Note: the PDK is modified. The flow below ran on IHP SG13G2 with a modified .lib file, in which the cells' delays, pin capacitances and power were randomly rescaled. The results are therefore not those of the original IHP SG13G2. The other PDK files (.lef, .gds, wire RC) are unchanged.

[src/rtl/alu_pipe_muldiv_pkg.sv]
// Shared opcode header for the pipelined ALU: opcode encodings, i_extra bit
// meanings and the multi-cycle FSM state encodings.
package alu_pipe_muldiv_pkg;

    localparam logic [3:0] OP_ADD   = 4'h0;
    localparam logic [3:0] OP_SUB   = 4'h1;
    localparam logic [3:0] OP_AND   = 4'h2;
    localparam logic [3:0] OP_OR    = 4'h3;
    localparam logic [3:0] OP_SHIFT = 4'h4;
    localparam logic [3:0] OP_MOVE  = 4'h5;
    localparam logic [3:0] OP_LOAD  = 4'h6;
    localparam logic [3:0] OP_STORE = 4'h7;
    localparam logic [3:0] OP_JUMP  = 4'h8;
    localparam logic [3:0] OP_LOADC = 4'h9;
    localparam logic [3:0] OP_MUL   = 4'hA;
    localparam logic [3:0] OP_DIV   = 4'hB;

    // Bit positions within i_extra
    localparam int unsigned EXTRA_CONST      = 0;
    localparam int unsigned SHIFT_LEFT       = 0;
    localparam int unsigned SHIFT_FROM_CONST = 1;
    localparam int unsigned SEL_HIGH_REM     = 1;

    localparam logic [1:0] ST_IDLE    = 2'd0;
    localparam logic [1:0] ST_MUL_RUN = 2'd1;
    localparam logic [1:0] ST_DIV_RUN = 2'd2;

    function automatic logic is_multicycle(input logic [3:0] op);
        return (op == OP_MUL) || (op == OP_DIV);
    endfunction

endpackage

[src/rtl/alu_muldiv_iter.sv]
// Iterative unsigned multiply (shift-add) / divide (restoring) engine.
// One iteration per cycle, WIDTH iterations; done flags the final iteration.
module alu_muldiv_iter #(
    parameter int unsigned WIDTH = 16
) (
    input  logic             clk,
    input  logic             reset,
    input  logic             start,
    input  logic             is_div,
    input  logic [WIDTH-1:0] op_a,
    input  logic [WIDTH-1:0] op_b,
    output logic             done,
    output logic [WIDTH-1:0] res_hi,
    output logic [WIDTH-1:0] res_lo,
    output logic             divisor_zero
);

    localparam int unsigned CW = $clog2(WIDTH);
    localparam logic [CW-1:0] LAST_STEP = CW'(WIDTH - 1);

    logic             busy;
    logic             div_mode;
    logic [CW-1:0]    step;
    logic [WIDTH-1:0] acc;    // MUL: product high half, DIV: partial remainder
    logic [WIDTH-1:0] shreg;  // MUL: multiplier -> product low, DIV: dividend -> quotient
    logic [WIDTH-1:0] opnd;   // multiplicand or divisor

    logic [WIDTH:0]   mul_sum;
    logic [WIDTH:0]   div_shift;
    logic             div_ge;
    logic [WIDTH-1:0] div_diff;
    logic [WIDTH-1:0] nxt_hi;
    logic [WIDTH-1:0] nxt_lo;

    always_comb begin
        mul_sum   = {1'b0, acc} + (shreg[0] ? {1'b0, opnd} : '0);
        div_shift = {acc, shreg[WIDTH-1]};
        div_ge    = div_shift >= {1'b0, opnd};
        div_diff  = div_shift[WIDTH-1:0] - opnd;
        if (div_mode) begin
            nxt_hi = div_ge ? div_diff : div_shift[WIDTH-1:0];
            nxt_lo = {shreg[WIDTH-2:0], div_ge};
        end else begin
            nxt_hi = mul_sum[WIDTH:1];
            nxt_lo = {mul_sum[0], shreg[WIDTH-1:1]};
        end
    end

    // Results are presented combinationally during the last iteration so the
    // owner can register them on the same edge the engine finishes.
    assign done         = busy && (step == LAST_STEP);
    assign res_hi       = nxt_hi;
    assign res_lo       = nxt_lo;
    assign divisor_zero = (opnd == '0);

    always_ff @(posedge clk) begin
        if (reset) begin
            busy     <= 1'b0;
            div_mode <= 1'b0;
            step     <= '0;
            acc      <= '0;
            shreg    <= '0;
            opnd     <= '0;
        end else if (start) begin
            busy     <= 1'b1;
            div_mode <= is_div;
            step     <= '0;
            acc      <= '0;
            shreg    <= op_a;
            opnd     <= op_b;
        end else if (busy) begin
            acc   <= nxt_hi;
            shreg <= nxt_lo;
            step  <= step + CW'(1);
            if (step == LAST_STEP) begin
                busy <= 1'b0;
            end
        end
    end

endmodule

[src/rtl/alu_pipe_muldiv.sv]
// Registered ALU with valid/ready handshake, status flags and iterative
// unsigned MUL/DIV; single-cycle ops issue back-to-back.
module alu_pipe_muldiv
    import alu_pipe_muldiv_pkg::*;
#(
    parameter int unsigned WIDTH       = 16,
    parameter int unsigned CONST_WIDTH = 8
) (
    input  logic                   i_clk,
    input  logic                   i_reset,
    input  logic                   i_valid,
    output logic                   o_ready,
    input  logic [3:0]             i_opcode,
    input  logic [1:0]             i_extra,
    input  logic [WIDTH-1:0]       i_data1,
    input  logic [WIDTH-1:0]       i_data2,
    input  logic [CONST_WIDTH-1:0] i_const,
    output logic                   o_valid,
    output logic [WIDTH-1:0]       o_data,
    output logic                   o_carry,
    output logic                   o_zero,
    output logic                   o_neg,
    output logic                   o_div0
);

    localparam logic [WIDTH-1:0] SHIFT_LIMIT = WIDTH'(WIDTH);

    logic [1:0]       state;
    logic             sel_high;
    logic             accept;
    logic [WIDTH-1:0] const_ext;
    logic [WIDTH-1:0] op2;
    logic [WIDTH-1:0] shamt;

    logic [WIDTH:0]   add_sum;
    logic [WIDTH:0]   shl_wide;
    logic [WIDTH:0]   shr_wide;
    logic [WIDTH-1:0] sc_data;
    logic             sc_carry;

    logic             eng_start;
    logic             eng_done;
    logic             eng_div0;
    logic [WIDTH-1:0] eng_hi;
    logic [WIDTH-1:0] eng_lo;

    logic             wr_en;
    logic [WIDTH-1:0] wr_data;
    logic             wr_carry;
    logic             wr_div0_en;

    assign o_ready   = (state == ST_IDLE);
    assign accept    = i_valid && o_ready;
    assign const_ext = WIDTH'(i_const);
    assign op2       = i_extra[EXTRA_CONST] ? const_ext : i_data2;
    assign shamt     = i_extra[SHIFT_FROM_CONST] ? const_ext : i_data2;
    assign eng_start = accept && is_multicycle(i_opcode);

    alu_muldiv_iter #(
        .WIDTH(WIDTH)
    ) u_iter (
        .clk         (i_clk),
        .reset       (i_reset),
        .start       (eng_start),
        .is_div      (i_opcode == OP_DIV),
        .op_a        (i_data1),
        .op_b        (op2),
        .done        (eng_done),
        .res_hi      (eng_hi),
        .res_lo      (eng_lo),
        .divisor_zero(eng_div0)
    );

    // One extra guard bit on each shifter holds the last bit shifted out.
    always_comb begin
        add_sum  = {1'b0, i_data1} + {1'b0, op2};
        shl_wide = {1'b0, i_data1} << shamt;
        shr_wide = {i_data1, 1'b0} >> shamt;
        sc_data  = '0;
        sc_carry = 1'b0;
        case (i_opcode)
            OP_ADD: {sc_carry, sc_data} = add_sum;
            OP_SUB: begin
                sc_data  = i_data1 - op2;
                sc_carry = i_data1 < op2;
            end
            OP_AND:  sc_data = i_data1 & op2;
            OP_OR:   sc_data = i_data1 | op2;
            OP_MOVE: sc_data = i_data1;
            OP_SHIFT: begin
                if (shamt <= SHIFT_LIMIT) begin
                    if (i_extra[SHIFT_LEFT]) begin
                        sc_data  = shl_wide[WIDTH-1:0];
                        sc_carry = shl_wide[WIDTH];
                    end else begin
                        sc_data  = shr_wide[WIDTH:1];
                        sc_carry = shr_wide[0];
                    end
                end
            end
            OP_LOAD, OP_STORE, OP_JUMP, OP_LOADC: begin
                sc_data  = '0;
                sc_carry = 1'b0;
            end
            default: begin
                sc_data  = '0;
                sc_carry = 1'b0;
            end
        endcase
    end

    always_comb begin
        wr_en      = 1'b0;
        wr_data    = sc_data;
        wr_carry   = sc_carry;
        wr_div0_en = 1'b0;
        case (state)
            ST_IDLE: wr_en = accept && !is_multicycle(i_opcode);
            ST_MUL_RUN: begin
                wr_en    = eng_done;
                wr_data  = sel_high ? eng_hi : eng_lo;
                wr_carry = !sel_high && (eng_hi != '0);
            end
            ST_DIV_RUN: begin
                wr_en      = eng_done;
                wr_data    = sel_high ? eng_hi : eng_lo;
                wr_carry   = 1'b0;
                wr_div0_en = eng_done;
            end
            default: wr_en = 1'b0;
        endcase
    end

    always_ff @(posedge i_clk) begin
        if (i_reset) begin
            state    <= ST_IDLE;
            sel_high <= 1'b0;
            o_valid  <= 1'b0;
            o_data   <= '0;
            o_carry  <= 1'b0;
            o_zero   <= 1'b0;
            o_neg    <= 1'b0;
            o_div0   <= 1'b0;
        end else begin
            o_valid <= wr_en;
            if (wr_en) begin
                o_data  <= wr_data;
                o_carry <= wr_carry;
                o_zero  <= (wr_data == '0);
                o_neg   <= wr_data[WIDTH-1];
            end
            if (wr_div0_en) begin
                o_div0 <= eng_div0;
            end
            case (state)
                ST_IDLE: begin
                    if (eng_start) begin
                        state    <= (i_opcode == OP_DIV) ? ST_DIV_RUN : ST_MUL_RUN;
                        sel_high <= i_extra[SEL_HIGH_REM];
                    end
                end
                ST_MUL_RUN, ST_DIV_RUN: begin
                    if (eng_done) begin
                        state <= ST_IDLE;
                    end
                end
                default: state <= ST_IDLE;
            endcase
        end
    end

endmodule

[config.mk]
export PLATFORM = ihp-sg13g2
export DESIGN_NAME = alu_pipe_muldiv
export DESIGN_NICKNAME = d
export VERILOG_FILES = /design/src/rtl/alu_pipe_muldiv_pkg.sv /design/src/rtl/alu_muldiv_iter.sv /design/src/rtl/alu_pipe_muldiv.sv
export SDC_FILE = /design/constraint.sdc
export NUM_CORES = 1
export LEC_CHECK = 0
export BUFFER_PORTS_ARGS = -buffer_cell sg13g2_buf_2
export CAP_MARGIN = 20
export CORE_ASPECT_RATIO = 0.5
export CORE_MARGIN = 25
export CORE_UTILIZATION = 50
export CTS_CLUSTER_SIZE = 4
export DETAILED_ROUTE_END_ITERATION = 10
export LIB_FILES = /design/modified/sg13g2_stdcell_typ_1p20V_25C.lib
export PLACE_DENSITY_LB_ADDON = 0.25
export RECOVER_POWER = 100
export SETUP_SLACK_MARGIN = 0.02
export SLEW_MARGIN = 20
export SYNTH_ARGS = -nofsm -noshare
export SYNTH_HDL_FRONTEND = slang
export SYNTH_SLANG_ARGS = --single-unit
[constraint.sdc]
create_clock -name i_clk -period 4.78 [get_ports i_clk]
set_input_delay 0.956 -clock i_clk [delete_from_list [all_inputs] [get_ports i_clk]]
set_output_delay 0.956 -clock i_clk [all_outputs]
set_load 0.02 [all_outputs]
[ihp-sg13g2_excerpts/config.mk]
# Excerpt of ihp-sg13g2/config.mk
# A value set with ?= is a default, which the design's own settings replace.
export DONT_USE_CELLS += \
sg13g2_lgcp_1 \
sg13g2_sighold \
sg13g2_slgcp_1 \
sg13g2_dfrbp_2
export MIN_ROUTING_LAYER    ?= Metal2
export MAX_ROUTING_LAYER    ?= Metal5
[ihp-sg13g2_excerpts/tech.lef]
# Excerpt of ihp-sg13g2/lef/sg13g2_tech.lef
LAYER Metal2
  TYPE ROUTING ;
  DIRECTION VERTICAL ;
  PITCH 0.48 ;
  WIDTH 0.20 ;
END Metal2
LAYER Metal3
  TYPE ROUTING ;
  DIRECTION HORIZONTAL ;
  PITCH 0.42 ;
  WIDTH 0.20 ;
END Metal3
LAYER Metal4
  TYPE ROUTING ;
  DIRECTION VERTICAL ;
  PITCH 0.48 ;
  WIDTH 0.20 ;
END Metal4
LAYER Metal5
  TYPE ROUTING ;
  DIRECTION HORIZONTAL ;
  PITCH 0.42 ;
  WIDTH 0.20 ;
END Metal5
# Excerpt of ihp-sg13g2/lef/sg13g2_stdcell.lef
SITE CoreSite
  CLASS CORE ;
  SIZE 0.48 BY 3.78 ;
END CoreSite
[ihp-sg13g2_excerpts/setRC.tcl]
# Excerpt of ihp-sg13g2/setRC.tcl
# kohm/um and pF/um, for estimates until the routed wires are extracted.
set_layer_rc -layer Metal2 -resistance 2.53519E-03 -capacitance 1.69121E-04
set_layer_rc -layer Metal3 -resistance 1.54329E-03 -capacitance 1.82832E-04
set_layer_rc -layer Metal4 -resistance 6.31424E-04 -capacitance 1.66454E-04
set_layer_rc -layer Metal5 -resistance 6.84051E-04 -capacitance 8.57431E-05
set_wire_rc -signal -resistance 2.07259E-03 -capacitance 1.73072E-04
set_wire_rc -clock -resistance 2.48603E-03 -capacitance 1.44812E-04
[ihp-sg13g2_excerpts/modified/cells.lib]
/* Modified .lib (not the original IHP SG13G2 values) */
/* An excerpt, not the whole library; the values are the modified ones that the flow read. It holds,
   for a selection of cell families, the type with the most instances after synthesis (run 1). Some
   cells of the worst setup path after layout (run 1) are included. Delay tables are given for some
   arcs of that path, cut to the rows and columns near its slews and loads. Where several tables fit
   an arc's edges, the slowest sets its delay; tables that set no delay on this path are left out.
   Further tables are examples, with their first few index points only. Everything else is left out.
   */
/* /design/modified/sg13g2_stdcell_typ_1p20V_25C.lib (modified) */
library (sg13g2_stdcell_typ_1p20V_25C) {
  delay_model : table_lookup;
  capacitive_load_unit (1,pf);
  leakage_power_unit : "1pW";
  time_unit : "1ns";
  voltage_unit : "1V";
  input_threshold_pct_fall : 50;
  input_threshold_pct_rise : 50;
  nom_voltage : 1.2;
  output_threshold_pct_fall : 50;
  output_threshold_pct_rise : 50;
  slew_lower_threshold_pct_fall : 20;
  slew_lower_threshold_pct_rise : 20;
  slew_upper_threshold_pct_fall : 80;
  slew_upper_threshold_pct_rise : 80;
  power_lut_template (POWER_7x7ds1) {
    variable_1 : input_transition_time;
    variable_2 : total_output_net_capacitance;
  }
  lu_table_template (TIMING_DELAY_7x7ds1) {
    variable_1 : input_net_transition;
    variable_2 : total_output_net_capacitance;
  }
  power_lut_template (passive_POWER_7x1ds1) {
    variable_1 : input_transition_time;
  }
  cell (sg13g2_a21oi_1) {
    area : 9.072;
    cell_leakage_power : 121.346;
    pin (Y) {
      direction : "output";
      function : "!((A1*A2)+B1)";
      internal_power () {
        related_pin : "B1";
        rise_power (POWER_7x7ds1) {
          index_1 ("0.0186, 0.0966");
          index_2 ("0.001, 0.0234");
          values ( \
            "0.00224888, 0.00269757", \
            "0.00218927, 0.00244801" \
          );
        }
      }
    }
    pin (A1) {
      direction : "input";
      capacitance : 0.00304406;
      rise_capacitance : 0.00301578;
      fall_capacitance : 0.00307234;
    }
    pin (A2) {
      direction : "input";
      capacitance : 0.00307998;
      rise_capacitance : 0.00312678;
      fall_capacitance : 0.00303319;
    }
    pin (B1) {
      direction : "input";
      capacitance : 0.00290707;
      rise_capacitance : 0.00297829;
      fall_capacitance : 0.00283587;
    }
  }
  cell (sg13g2_a221oi_1) {
    area : 14.5152;
    pin (Y) {
      direction : "output";
      function : "!((A1*A2)+(B1*B2)+C1)";
      timing () {
        related_pin : "B2";
        timing_sense : negative_unate;
        timing_type : combinational;
        when : "(A1 * !A2 * B1 * !C1)";
        cell_rise (TIMING_DELAY_7x7ds1) {
          index_1 ("0.0186, 0.0966");
          index_2 ("0.001, 0.0234");
          values ( \
            "0.120216, 0.343728", \
            "0.152619, 0.378101" \
          );
        }
      }
    }
    pin (A1) {
      direction : "input";
      capacitance : 0.00299622;
      rise_capacitance : 0.00297066;
      fall_capacitance : 0.00302177;
    }
    pin (A2) {
      direction : "input";
      capacitance : 0.00303249;
      rise_capacitance : 0.00308127;
      fall_capacitance : 0.00298373;
    }
    pin (B1) {
      direction : "input";
      capacitance : 0.00295378;
      rise_capacitance : 0.00294537;
      fall_capacitance : 0.00296218;
    }
    pin (B2) {
      direction : "input";
      capacitance : 0.0030508;
      rise_capacitance : 0.0031161;
      fall_capacitance : 0.0029855;
    }
    pin (C1) {
      direction : "input";
      capacitance : 0.00288446;
      rise_capacitance : 0.0029627;
      fall_capacitance : 0.00280621;
    }
  }
  cell (sg13g2_and2_1) {
    area : 9.072;
    cell_leakage_power : 205.039;
    pin (X) {
      direction : "output";
      function : "(A*B)";
      timing () {
        related_pin : "A";
        timing_sense : positive_unate;
        timing_type : combinational;
        cell_rise (TIMING_DELAY_7x7ds1) {
          index_1 ("0.0186, 0.0966, 0.174");
          index_2 ("0.001, 0.0234");
          values ( \
            "0.0749162, 0.152643", \
            "0.111291, 0.190117", \
            "0.13516, 0.21492" \
          );
        }
      }
    }
    pin (A) {
      direction : "input";
      capacitance : 0.00203405;
      rise_capacitance : 0.0020355;
      fall_capacitance : 0.00203259;
    }
    pin (B) {
      direction : "input";
      capacitance : 0.0020289;
      rise_capacitance : 0.0020716;
      fall_capacitance : 0.00198619;
    }
  }
  cell (sg13g2_buf_1) {
    area : 7.2576;
    cell_leakage_power : 108.111;
    pin (X) {
      direction : "output";
      function : "A";
      timing () {
        related_pin : "A";
        timing_sense : positive_unate;
        timing_type : combinational;
        cell_fall (TIMING_DELAY_7x7ds1) {
          index_1 ("0.0186, 0.0966");
          index_2 ("0.0234, 0.039");
          values ( \
            "0.112207, 0.148485", \
            "0.147821, 0.184168" \
          );
        }
      }
    }
    pin (A) {
      direction : "input";
      capacitance : 0.00187861;
      rise_capacitance : 0.00190297;
      fall_capacitance : 0.00185426;
    }
  }
  cell (sg13g2_dfrbpq_1) {
    area : 48.9888;
    cell_leakage_power : 428.833;
    pin (Q) {
      direction : "output";
      function : "IQ";
      timing () {
        related_pin : "CLK";
        timing_sense : non_unate;
        timing_type : rising_edge;
        cell_rise (TIMING_DELAY_7x7ds1) {
          index_1 ("0.0186, 0.0966");
          index_2 ("0.001, 0.0234");
          values ( \
            "0.225089, 0.319041", \
            "0.279192, 0.373971" \
          );
        }
      }
    }
    pin (CLK) {
      direction : "input";
      capacitance : 0.00337901;
      rise_capacitance : 0.00362261;
      fall_capacitance : 0.00309481;
      internal_power () {
        rise_power (passive_POWER_7x1ds1) {
          index_1 ("0.0186, 0.0966, 0.174");
          values ( \
            "0.0123724, 0.0119398, 0.0119693" \
          );
        }
      }
    }
    pin (D) {
      direction : "input";
      capacitance : 0.00173194;
      rise_capacitance : 0.00171963;
      fall_capacitance : 0.00174426;
    }
    pin (RESET_B) {
      direction : "input";
      capacitance : 0.00620573;
      rise_capacitance : 0.00621784;
      fall_capacitance : 0.00619562;
    }
    ff (IQ,IQN) {
      clear : "RESET_B'";
      clocked_on : "CLK";
      next_state : "D";
    }
  }
  cell (sg13g2_inv_1) {
    area : 5.4432;
    cell_leakage_power : 66.1534;
    pin (Y) {
      direction : "output";
      function : "!(A)";
      timing () {
        related_pin : "A";
        timing_sense : negative_unate;
        timing_type : combinational;
        cell_rise (TIMING_DELAY_7x7ds1) {
          index_1 ("0.0186, 0.0966");
          index_2 ("0.001, 0.0234, 0.039");
          values ( \
            "0.020976, 0.0865948, 0.1307", \
            "0.0406301, 0.129927, 0.175789" \
          );
        }
      }
    }
    pin (A) {
      direction : "input";
      capacitance : 0.00237998;
      rise_capacitance : 0.00242294;
      fall_capacitance : 0.00233704;
    }
  }
  cell (sg13g2_mux2_1) {
    area : 18.144;
    cell_leakage_power : 369.509;
    pin (X) {
      direction : "output";
      function : "(!S*A0)+(S*A1)";
      timing () {
        related_pin : "S";
        timing_sense : negative_unate;
        timing_type : combinational;
        when : "(A0 * !A1)";
        cell_fall (TIMING_DELAY_7x7ds1) {
          index_1 ("0.0966, 0.174");
          index_2 ("0.001, 0.0234, 0.039");
          values ( \
            "0.21327, 0.295116, 0.340065", \
            "0.23965, 0.32135, 0.366483" \
          );
        }
      }
    }
    pin (A0) {
      direction : "input";
      capacitance : 0.00228005;
      rise_capacitance : 0.00231487;
      fall_capacitance : 0.00224523;
    }
    pin (A1) {
      direction : "input";
      capacitance : 0.00236538;
      rise_capacitance : 0.00240006;
      fall_capacitance : 0.0023307;
    }
    pin (S) {
      direction : "input";
      capacitance : 0.00414125;
      rise_capacitance : 0.0041792;
      fall_capacitance : 0.0041033;
    }
  }
  cell (sg13g2_nand2_1) {
    area : 7.2576;
    cell_leakage_power : 93.4324;
    pin (Y) {
      direction : "output";
      function : "!(A*B)";
      internal_power () {
        related_pin : "B";
        rise_power (POWER_7x7ds1) {
          index_1 ("0.0186, 0.0966");
          index_2 ("0.001, 0.0234");
          values ( \
            "0.00174552, 0.00187754", \
            "0.00160901, 0.00175573" \
          );
        }
      }
    }
    pin (A) {
      direction : "input";
      capacitance : 0.00256848;
      rise_capacitance : 0.0026056;
      fall_capacitance : 0.00253136;
    }
    pin (B) {
      direction : "input";
      capacitance : 0.00265053;
      rise_capacitance : 0.00275547;
      fall_capacitance : 0.00254558;
    }
  }
  cell (sg13g2_nand4_1) {
    area : 10.8864;
    pin (Y) {
      direction : "output";
      function : "!(A*B*C*D)";
      timing () {
        related_pin : "A";
        timing_sense : negative_unate;
        timing_type : combinational;
        cell_rise (TIMING_DELAY_7x7ds1) {
          index_1 ("0.174, 0.3294, 0.6408");
          index_2 ("0.001, 0.0234, 0.039");
          values ( \
            "0.0930524, 0.240932, 0.311731", \
            "0.116469, 0.317679, 0.406204", \
            "0.142598, 0.428602, 0.548215" \
          );
        }
      }
    }
    pin (A) {
      direction : "input";
      capacitance : 0.00255522;
      rise_capacitance : 0.0025832;
      fall_capacitance : 0.00252723;
    }
    pin (B) {
      direction : "input";
      capacitance : 0.0026792;
      rise_capacitance : 0.00276521;
      fall_capacitance : 0.00259318;
    }
    pin (C) {
      direction : "input";
      capacitance : 0.00269587;
      rise_capacitance : 0.00279319;
      fall_capacitance : 0.00259855;
    }
    pin (D) {
      direction : "input";
      capacitance : 0.00266941;
      rise_capacitance : 0.00277793;
      fall_capacitance : 0.0025609;
    }
  }
  cell (sg13g2_nor2_1) {
    area : 7.2576;
    cell_leakage_power : 87.8989;
    pin (Y) {
      direction : "output";
      function : "!(A+B)";
    }
    pin (A) {
      direction : "input";
      capacitance : 0.00322312;
      rise_capacitance : 0.00319291;
      fall_capacitance : 0.00325333;
    }
    pin (B) {
      direction : "input";
      capacitance : 0.0030942;
      rise_capacitance : 0.00317234;
      fall_capacitance : 0.00301606;
    }
  }
  cell (sg13g2_nor3_1) {
    area : 9.072;
    pin (Y) {
      direction : "output";
      function : "!(A+B+C)";
      timing () {
        related_pin : "C";
        timing_sense : negative_unate;
        timing_type : combinational;
        cell_rise (TIMING_DELAY_7x7ds1) {
          index_1 ("0.0966, 0.174, 0.3294");
          index_2 ("0.001, 0.0234");
          values ( \
            "0.101509, 0.362356", \
            "0.122425, 0.400872", \
            "0.151676, 0.476835" \
          );
        }
      }
    }
    pin (A) {
      direction : "input";
      capacitance : 0.00319164;
      rise_capacitance : 0.00314834;
      fall_capacitance : 0.00323493;
    }
    pin (B) {
      direction : "input";
      capacitance : 0.0032036;
      rise_capacitance : 0.00319341;
      fall_capacitance : 0.00321379;
    }
    pin (C) {
      direction : "input";
      capacitance : 0.00307269;
      rise_capacitance : 0.00315475;
      fall_capacitance : 0.00299062;
    }
  }
  cell (sg13g2_o21ai_1) {
    area : 9.072;
    cell_leakage_power : 178.562;
    pin (Y) {
      direction : "output";
      function : "!((A1+A2)*B1)";
      timing () {
        related_pin : "A2";
        timing_sense : negative_unate;
        timing_type : combinational;
        cell_rise (TIMING_DELAY_7x7ds1) {
          index_1 ("0.0186, 0.0966, 0.174");
          index_2 ("0.001, 0.0234");
          values ( \
            "0.0608232, 0.225019", \
            "0.0914133, 0.262072", \
            "0.112884, 0.298267" \
          );
        }
      }
    }
    pin (A1) {
      direction : "input";
      capacitance : 0.00340527;
      rise_capacitance : 0.00349882;
      fall_capacitance : 0.00331171;
    }
    pin (A2) {
      direction : "input";
      capacitance : 0.00337401;
      rise_capacitance : 0.00356282;
      fall_capacitance : 0.0031852;
    }
    pin (B1) {
      direction : "input";
      capacitance : 0.00324173;
      rise_capacitance : 0.00333262;
      fall_capacitance : 0.00315084;
    }
  }
  cell (sg13g2_or3_1) {
    area : 12.7008;
    cell_leakage_power : 103.635;
    pin (X) {
      direction : "output";
      function : "(A+B+C)";
    }
    pin (A) {
      direction : "input";
      capacitance : 0.0025164;
      rise_capacitance : 0.00252667;
      fall_capacitance : 0.00250615;
    }
    pin (B) {
      direction : "input";
      capacitance : 0.0024518;
      rise_capacitance : 0.00248745;
      fall_capacitance : 0.00241615;
    }
    pin (C) {
      direction : "input";
      capacitance : 0.00233099;
      rise_capacitance : 0.00242441;
      fall_capacitance : 0.00223758;
    }
  }
  cell (sg13g2_or4_1) {
    area : 14.5152;
    pin (X) {
      direction : "output";
      function : "(A+B+C+D)";
      timing () {
        related_pin : "A";
        timing_sense : positive_unate;
        timing_type : combinational;
        cell_fall (TIMING_DELAY_7x7ds1) {
          index_1 ("0.0186, 0.0966, 0.174");
          index_2 ("0.0234, 0.039");
          values ( \
            "0.401739, 0.462102", \
            "0.4402, 0.50162", \
            "0.468887, 0.529789" \
          );
        }
      }
    }
    pin (A) {
      direction : "input";
      capacitance : 0.00251021;
      rise_capacitance : 0.00252299;
      fall_capacitance : 0.00249744;
    }
    pin (B) {
      direction : "input";
      capacitance : 0.00242224;
      rise_capacitance : 0.00245628;
      fall_capacitance : 0.0023882;
    }
    pin (C) {
      direction : "input";
      capacitance : 0.00239046;
      rise_capacitance : 0.00243991;
      fall_capacitance : 0.00234102;
    }
    pin (D) {
      direction : "input";
      capacitance : 0.00231082;
      rise_capacitance : 0.00241197;
      fall_capacitance : 0.00220967;
    }
  }
  cell (sg13g2_tiehi) {
    area : 7.2576;
    cell_leakage_power : 48.7755;
    pin (L_HI) {
      direction : "output";
      function : "1";
    }
  }
  cell (sg13g2_xnor2_1) {
    area : 14.5152;
    cell_leakage_power : 274.621;
    pin (Y) {
      direction : "output";
      function : "!(A^B)";
      timing () {
        related_pin : "B";
        timing_sense : non_unate;
        timing_type : combinational;
        cell_fall (TIMING_DELAY_7x7ds1) {
          index_1 ("0.3294, 0.6408");
          index_2 ("0.001, 0.0234");
          values ( \
            "0.0985169, 0.243228", \
            "0.121212, 0.318857" \
          );
        }
      }
    }
    pin (A) {
      direction : "input";
      capacitance : 0.00466609;
      rise_capacitance : 0.00469363;
      fall_capacitance : 0.00463854;
    }
    pin (B) {
      direction : "input";
      capacitance : 0.0042233;
      rise_capacitance : 0.00424098;
      fall_capacitance : 0.00420562;
    }
  }
}
The following results are with the modified .lib, not the original.
## Use of the excerpt's cells after synthesis (run 1)

Instances and area:

| library cell | number | total area (sq um) |
|---|---|---|
| nand2_1 | 220 | 1,596.7 |
| nor2_1 | 198 | 1,437.0 |
| buf_1 | 187 | 1,357.2 |
| a21oi_1 | 170 | 1,542.2 |
| o21ai_1 | 156 | 1,415.2 |
| dfrbpq_1 | 77 | 3,772.1 |
| xnor2_1 | 67 | 972.5 |
| mux2_1 | 66 | 1,197.5 |
| a221oi_1 | 64 | 929.0 |
| nor3_1 | 63 | 571.5 |
| inv_1 | 57 | 310.3 |
| and2_1 | 50 | 453.6 |
| nand4_1 | 36 | 391.9 |
| or3_1 | 16 | 203.2 |
| or4_1 | 7 | 101.6 |
| tiehi | 1 | 7.3 |
| types not in the excerpt (27) | 472 | 6,163.5 |
| total | 1,907 | 22,422.4 |

## Cell delays on the worst setup path of the routed design (run 1)

With extracted wires. A load is pins plus wire; the timer also models wire resistance, so a delay can differ from the table's value at that load.

- Path kind: input to register
- Arrival at the input port: 0.9560 ns

Arcs:

| library cell | timing arc | transitions | input wire delay (ns) | slew at the input (ns) | load (pF) | arc delay (ns) |
|---|---|---|---|---|---|---|
| buf_1 | A->X | rise->rise | 0.0000 | 0.0001 | 0.0133 | 0.0808 |
| buf_1 | A->X | rise->rise | 0.0002 | 0.0642 | 0.0371 | 0.1796 |
| mux2_1 | S->X | rise->fall | 0.0014 | 0.1627 | 0.0132 | 0.2801 |
| buf_1 | A->X | fall->fall | 0.0001 | 0.0790 | 0.0343 | 0.1649 |
| a22oi_1 | A2->Y | fall->rise | 0.0003 | 0.1164 | 0.0090 | 0.1624 |
| a22oi_1 | A2->Y | rise->fall | 0.0001 | 0.1398 | 0.0044 | 0.1192 |
| or4_1 | A->X | fall->fall | 0.0000 | 0.0731 | 0.0262 | 0.4394 |
| nor3_1 | C->Y | fall->rise | 0.0006 | 0.1649 | 0.0056 | 0.1762 |
| nand3_1 | C->Y | rise->fall | 0.0001 | 0.1589 | 0.0215 | 0.3317 |
| nand4_1 | A->Y | fall->rise | 0.0005 | 0.3450 | 0.0062 | 0.1653 |
| nand4_1 | C->Y | rise->fall | 0.0001 | 0.1391 | 0.0057 | 0.2200 |
| nor4_1 | B->Y | fall->rise | 0.0000 | 0.1572 | 0.0135 | 0.3811 |
| xnor2_1 | B->Y | rise->fall | 0.0002 | 0.3523 | 0.0089 | 0.1527 |
| a221oi_1 | B2->Y | fall->rise | 0.0001 | 0.0934 | 0.0089 | 0.2306 |
| nand4_1 | C->Y | rise->fall | 0.0001 | 0.1966 | 0.0061 | 0.2440 |
| o21ai_1 | A2->Y | fall->rise | 0.0001 | 0.1637 | 0.0021 | 0.1188 |

- Arrival time: 4.4068 ns
- Required time: 4.7998 ns
- Path slack: 0.3930 ns

The following results are with the modified .lib, not the original.
==> results of run 1 <==
[power groups by stage]
stage / Combinational (µW) / Clock, µW / Sequential [µW]
2_1_floorplan: 481 / 0 / 1020
3_3_place_gp: 587 / 0 / 1030
3_5_place_dp: 590 / 0 / 1030
4_1_cts: 593 / 690 / 1020
5_1_grt: 656 / 713 / 1020
6_report: 605 / 680 / 1020
[per-layer routing]
metal	wire length (µm)	share of wire (%)	up-vias	GRT usage [%]
Metal1	-	-	6756	-
Metal2	27300	47	6461	25.6
Metal3	27500	47	638	18.0
Metal4	3730	6.3	24	0.403
Metal5	198	0.34	-	0.0536
[flip-flops by register name (all words and copies together) (netlist names)]
register and flops:
u_iter.step 4, o_zero 1, u_iter.busy 1, u_iter.div_mode 1, u_iter.acc 16, u_iter.shreg 16
o_data 16, state 2, o_carry 1, u_iter.opnd 16, o_valid 1, o_div0 1
sel_high 1
[kinds of logic (layout without fill, tap and decap cells)]
group                     count (synthesis)  after routing  synth area share (%)
and+or+nand+nor                         838            838                  32.9
AOI/OAI and AO/OA                       476            476                  21.8
buffers and inverters                   342            342                  13.7
muxes                                    92             92                  9.52
xor gates and xnor gates                 81             81                  5.24
DFF                                      77             77                  16.8
other                                     1             77                0.0324
[worst max-delay path, stage by stage]
cell      delay [ns]
buf_1           0.08
buf_1           0.18
mux2_1          0.28
buf_1           0.16
a22oi_1         0.16
a22oi_1         0.12
or4_1           0.44
nor3_1          0.18
nand3_1         0.33
nand4_1         0.17
nand4_1         0.22
nor4_1          0.38
xnor2_1         0.15
a221oi_1        0.23
nand4_1         0.24
o21ai_1         0.12
[stage by stage]
step	cells	hold WS, ns	area, µm²	total power [µW]
after global placement	1963	0.408	22300	1610
after CTS	1983	0.415	23100	2300
after global routing	1983	0.442	23000	2390
after floorplan	1983	0.403	23000	1500
after detailed placement	1963	0.403	22300	1620
final	1983	0.411	23000	2300
[final timing paths]
path,slack (ns),depth (start not counted),end,from
hold reg to reg,0.41,2,o_zero$_SDFFE_PP0P_,o_zero$_SDFFE_PP0P_
hold / removal,0.41,2,o_zero$_SDFFE_PP0P_,o_zero$_SDFFE_PP0P_
setup / recovery,0.39,16,o_zero$_SDFFE_PP0P_,i_extra[0]
setup reg to reg,0.63,14,o_carry$_SDFFE_PP0P_,u_iter.acc[5]$_SDFFE_PP0P_
[placed cells by master, fill, tap and decap left out, drive strengths merged]
cell type  synthesis  layout
and2              50      50
or2               15      15
a21oi            171     171
o21ai            156     156
or4                7       7
a21o              37      37
nand2            222     222
a22oi             48      48
and3              13      13
xnor2             67      67
buf              278     278
nor3              66      66
nor4              36      36
xor2              14      14
nand4             36      36
tiehi              1      77
inv               64      64
dfrbpq            77      77
nand3b             6       6
a221oi            64      64
mux4              23      23
and4              16      16
nand3             70      70
nor2             199     199
nor2b             43      43
mux2              69      69
or3               16      16
nand2b            43      43
[synthesized netlist by cell type (all sizes together)]
cell type / n / area, µm²
buf: 278 / 2700
nand2: 222 / 1620
nor2: 199 / 1450
a21oi: 171 / 1560
o21ai: 156 / 1420
dfrbpq: 77 / 3770
nand3: 70 / 635
mux2: 69 / 1260
xnor2: 67 / 973
nor3: 66 / 621
a221oi: 64 / 929
inv: 64 / 368
and2: 50 / 454
a22oi: 48 / 521
nand2b: 43 / 406
nor2b: 43 / 397
a21o: 37 / 470
nand4: 36 / 392
nor4: 36 / 490
mux4: 23 / 876
and4: 16 / 232
or3: 16 / 203
or2: 15 / 136
xor2: 14 / 203
and3: 13 / 165
or4: 7 / 102
nand3b: 6 / 76.2
tiehi: 1 / 7.26
[final cells by class]
| cell class | instances | area, µm² | area share, % |
|---|---|---|---|
| Tie cell | 77 | 559 | 2.43 |
| Inverter | 64 | 368 | 1.60 |
| Timing Repair Buffer | 258 | 1950 | 8.49 |
| Clock buffer | 20 | 815 | 3.54 |
| Multi-Input combinational cell | 1487 | 15600 | 67.6 |
| Sequential cell | 77 | 3770 | 16.4 |
==> flow_summary_export.csv, run 1 <==
group,metric,value,unit
outcome,status,"finished, violations left",
outcome,violations,"max-fanout violations",
yosys,netlist_area,22400,µm²
clocking,clockRootBuffer,"buf_16",
global_routing,gr-total-overflow,0,
sta,slew_headroom,68.0,%
clocking,postCtsResizedCells,0,
yosys,syn_inst,1907,
sta,worst_pin_slew,0.801,ns
floorplan,taps,0,
critical_path,crit_required,4.80,ns
yosys,ys_warn_count,1,
placed_design,dpl_worst_slack,0.312,ns
detailed_routing,wl_per_cell,29.6,µm
power_and_ir_drop,power_frac_seq,44.2,%
job,drv_cap,0,
global_routing,grt_pass1_vias,13340,
detailed_routing,via_per_inst,7.00,
detailed_routing,num_vias,13879,
clocking,cts_hold_buf,0,
floorplan,io_pins,71,
global_routing,grt_max_degree,17,
sta,max_freq,228,MHz
floorplan,start_util,50.9,%
sta,final-setup-viol-count,0,
clocking,cts_max_path_buffers,2,
yosys,synth-seq-cells,77,
yosys,synth.distinct_cells,43,
final_layout,fin_util,52.2,%
global_routing,grtUsageTotal,10.8,%
critical_path,criticalPathCategory,"in -> reg",
global_routing,grt_pass1_wl,89300,µm
detailed_routing,routed_wl,58700,µm
clocking,cts_tree,"done",
critical_path,crit_path_start_kind,"input port",
floorplan,die_h,200,µm
floorplan,rows,39,
detailed_routing,drc,0,
power_and_ir_drop,netSwitchingFraction,26.2,%
placed_design,gp_congestion,0.517,
yosys,syn_avg_cell_area,11.8,µm²
critical_path,end_kind,"flop",
critical_path,cp.arrival,4.41,ns
sta,tns,0,ns
power_and_ir_drop,combinationalPowerShare,26.2,%
floorplan,fp.dieW,349,µm
floorplan,core_area,44100,µm²
power_and_ir_drop,max-vdd-ir-drop,4.50,mV
power_and_ir_drop,p_int,1700,µW
critical_path,cp_max_fo,8,
detailed_routing,first_pass_iters,5,
power_and_ir_drop,p_switching,603,µW
power_and_ir_drop,clkPwrFrac,29.5,%
clocking,postCtsSetupRepairBufs,0,
placed_design,hpwl,48400,µm
sta,skew,0.00810,ns
sta,min_period,4.39,ns
power_and_ir_drop,pwr_density_cell,100,nW/µm²
clocking,cts_buffers,17,
final_layout,synthToLayoutAreaGrowth,2.69,%
clocking,clock_latency,0.21,ns
final_layout,drive_gt1_share,4.79,%
min_path,hp-class,"reg -> reg",
detailed_routing,ant_nets,0,
clocking,clk_pin_slew,0.03,ns
floorplan,die_area,69800,µm²
sta,rsz0062_at_grt,"no",
sta,finalCritPeriodShare,91.8,%
sta,hold_violations,0,
clocking,cts.sinks,77,
final_layout,diodes,0,
detailed_routing,initialDrtViolationCount,1193,
sta,final_max_slew_viol_count,0,
sta,drv_fanout,1,
yosys,synth_seq_area_share,16.8,%
final_layout,nFillCells,2696,
global_routing,antenna_found_initial,0,
power_and_ir_drop,power_leakage,1.25,µW
clocking,htree_levels,4,
placed_design,io_buffers,70,
final_layout,final_nets,2031,
sta,layout_setup_ws,0.393,ns
No activity file was read; power rests on OpenSTA's default activity.
==> run 2, diff against run 1 <==
--- a/config.mk
+++ b/config.mk
@@ -15,6 +15,7 @@
 export LIB_FILES = /design/modified/sg13g2_stdcell_typ_1p20V_25C.lib
 export PLACE_DENSITY_LB_ADDON = 0.25
 export RECOVER_POWER = 100
+export REMOVE_ABC_BUFFERS = 1
 export SETUP_SLACK_MARGIN = 0.02
 export SLEW_MARGIN = 20
 export SYNTH_ARGS = -nofsm -noshare
The following results are with the modified .lib, not the original.
==> flow_summary_export.csv, run 2 (synthesis gave the netlist of run 1 again) <==
group,metric,value,unit
sta,final_max_slew_viol_count,0,
detailed_routing,via_per_inst,6.89,
power_and_ir_drop,clkPwrFrac,29.5,%
detailed_routing,initialDrtViolationCount,1128,
clocking,cts_buffers,17,
final_layout,final_area,23100,µm²
clocking,postCtsSetupRepairBufs,0,
floorplan,taps,0,
critical_path,crit_path_start_kind,"input port",
clocking,cts_tree,"done",
global_routing,grt_pass1_vias,13156,
power_and_ir_drop,power_frac_seq,44.2,%
clocking,postCtsResizedCells,0,
power_and_ir_drop,pwr_density_cell,99.9,nW/µm²
floorplan,rows,39,
job,drv_cap,0,
power_and_ir_drop,max-vdd-ir-drop,2.15,mV
sta,max_freq,235,MHz
critical_path,criticalPathCategory,"in -> reg",
sta,whs,0.412,ns
global_routing,grt_pass1_wl,89900,µm
clocking,clk_pin_slew,0.02,ns
placed_design,placed_cell_area,22300,µm²
detailed_routing,first_pass_iters,5,
placed_design,dpl_worst_slack,0.528,ns
placed_design,gp_congestion,0.552,
critical_path,end_kind,"flop",
detailed_routing,drc,0,
floorplan,io_pins,71,
clocking,htree_levels,4,
floorplan,start_util,50.9,%
sta,final-setup-viol-count,0,
final_layout,drive_gt1_share,4.83,%
global_routing,grtUsageTotal,10.8,%
detailed_routing,routed_wl,58800,µm
global_routing,gr-total-overflow,0,
final_layout,synthToLayoutAreaGrowth,2.81,%
global_routing,grt_max_degree,17,
floorplan,core_area,44100,µm²
outcome,status,"finished, violations left",
power_and_ir_drop,p_int,1700,µW
critical_path,critPathSlowestCell,"nor4_1",
power_and_ir_drop,p_switching,602,µW
sta,layout_setup_ws,0.532,ns
detailed_routing,wl_per_cell,29.6,µm
clocking,cts_max_path_buffers,2,
power_and_ir_drop,power_leakage,1.25,µW
sta,min_period,4.25,ns
sta,skew,0.0133,ns
critical_path,cpPeakStageDelay,0.43,ns
sta,drv_fanout,1,
final_layout,diodes,0,
outcome,violations,"max-fanout violations",
clocking,cts.sinks,77,
power_and_ir_drop,netSwitchingFraction,26.1,%
sta,finalCritPeriodShare,88.9,%
sta,worst_pin_slew,0.715,ns
sta,hold_violations,0,
floorplan,die_area,69800,µm²
sta,rsz0062_at_grt,"no",
clocking,clockRootBuffer,"buf_16",
final_layout,most-common-layout-cells,"nand2_1 (220), buf_1 (216), nor2_1 (198)",
placed_design,hpwl,49000,µm
final_layout,final_common_cell,"nand2_1",
sta,slew_headroom,71.5,%
placed_design,io_buffers,70,
clocking,clock_latency,0.22,ns
critical_path,crit_chain,"buf_1 > mux2_1 > or2_1 > o21ai_1 > a221oi_1 > o21ai_1 > nand3_1 > nand4_1 > nand4_1 > nor4_1 > xnor2_1 > a221oi_1 > nand4_1 > o21ai_1",
floorplan,die_h,200,µm
floorplan,fp.dieW,349,µm
min_path,hp-class,"reg -> reg",
sta,tns,0,ns
critical_path,crit_required,4.80,ns
final_layout,final_nets,2034,
detailed_routing,num_vias,13674,
detailed_routing,ant_nets,0,
critical_path,cp_max_fo,8,
power_and_ir_drop,combinationalPowerShare,26.3,%
clocking,cts_hold_buf,0,
critical_path,cp.arrival,4.27,ns
global_routing,antenna_found_initial,0,
==> run 2: cell count changes in the layout (fill, tap and decap cells not counted) <==
cell	delta
buf_1	+3
nand2_1	-1
nand2_2	+1
==> run 2: per-layer routing <==
metal | wire, µm | global-route usage (%) | vias up | part of all wire [%]
Metal5 | 36 | 0 | - | 0.061
Metal3 | 27400 | 18.0 | 605 | 47
Metal2 | 28000 | 26.0 | 6308 | 48
Metal1 | - | - | 6751 | -
Metal4 | 3400 | 0.161 | 10 | 5.8
==> run 2: cell type report <==
cell class,instances,area (µm²)
Clock buffer,20,815
Sequential cell,77,3770
Fill cell,2748,21000
Multi-Input combinational cell,1487,15600
Tie cell,77,559
Inverter,64,368
Timing Repair Buffer,261,1980
==> run 2: metrics by stage <==
step | utilization (%) | power (µW) | std cells
4_1_cts | 52.4 | 2300 | 1986
6_report | 52.3 | 2300 | 1986
3_5_place_dp | 50.6 | 1620 | 1966
3_3_place_gp | 50.6 | 1620 | 1966
5_1_grt | 52.3 | 2390 | 1986
2_1_floorplan | - | 1420 | 1705
==> run 2: power groups by stage <==
| stage | clock network, µW | logic, µW | registers, µW |
|---|---|---|---|
| after floorplan | 0 | 389 | 1040 |
| after global placement | 0 | 589 | 1030 |
| after detailed placement | 0 | 591 | 1030 |
| after CTS | 684 | 593 | 1020 |
| after global routing | 708 | 659 | 1020 |
| final | 679 | 606 | 1020 |
==> run 2: worst max-delay path, delay by kind of cell <==
kind	cells	cell delay (ns)
buffers and inverters	1	0.17
AND/OR/NAND/NOR	6	1.67
AO/OA/AOI/OAI	5	0.95
XOR/XNOR	1	0.15
multiplexers	1	0.37
==> run 2: worst paths after layout <==
path                                 end  depth (start not counted)  slack [ns]                   startpoint
setup / recovery     o_zero$_SDFFE_PP0P_                         14        0.53                   i_extra[0]
hold / removal    o_data[3]$_SDFFE_PP0P_                          2        0.41       o_data[3]$_SDFFE_PP0P_
setup reg to reg    o_carry$_SDFFE_PP0P_                         15        0.56  u_iter.opnd[1]$_SDFFE_PP0P_
hold reg to reg   o_data[3]$_SDFFE_PP0P_                          2        0.41       o_data[3]$_SDFFE_PP0P_
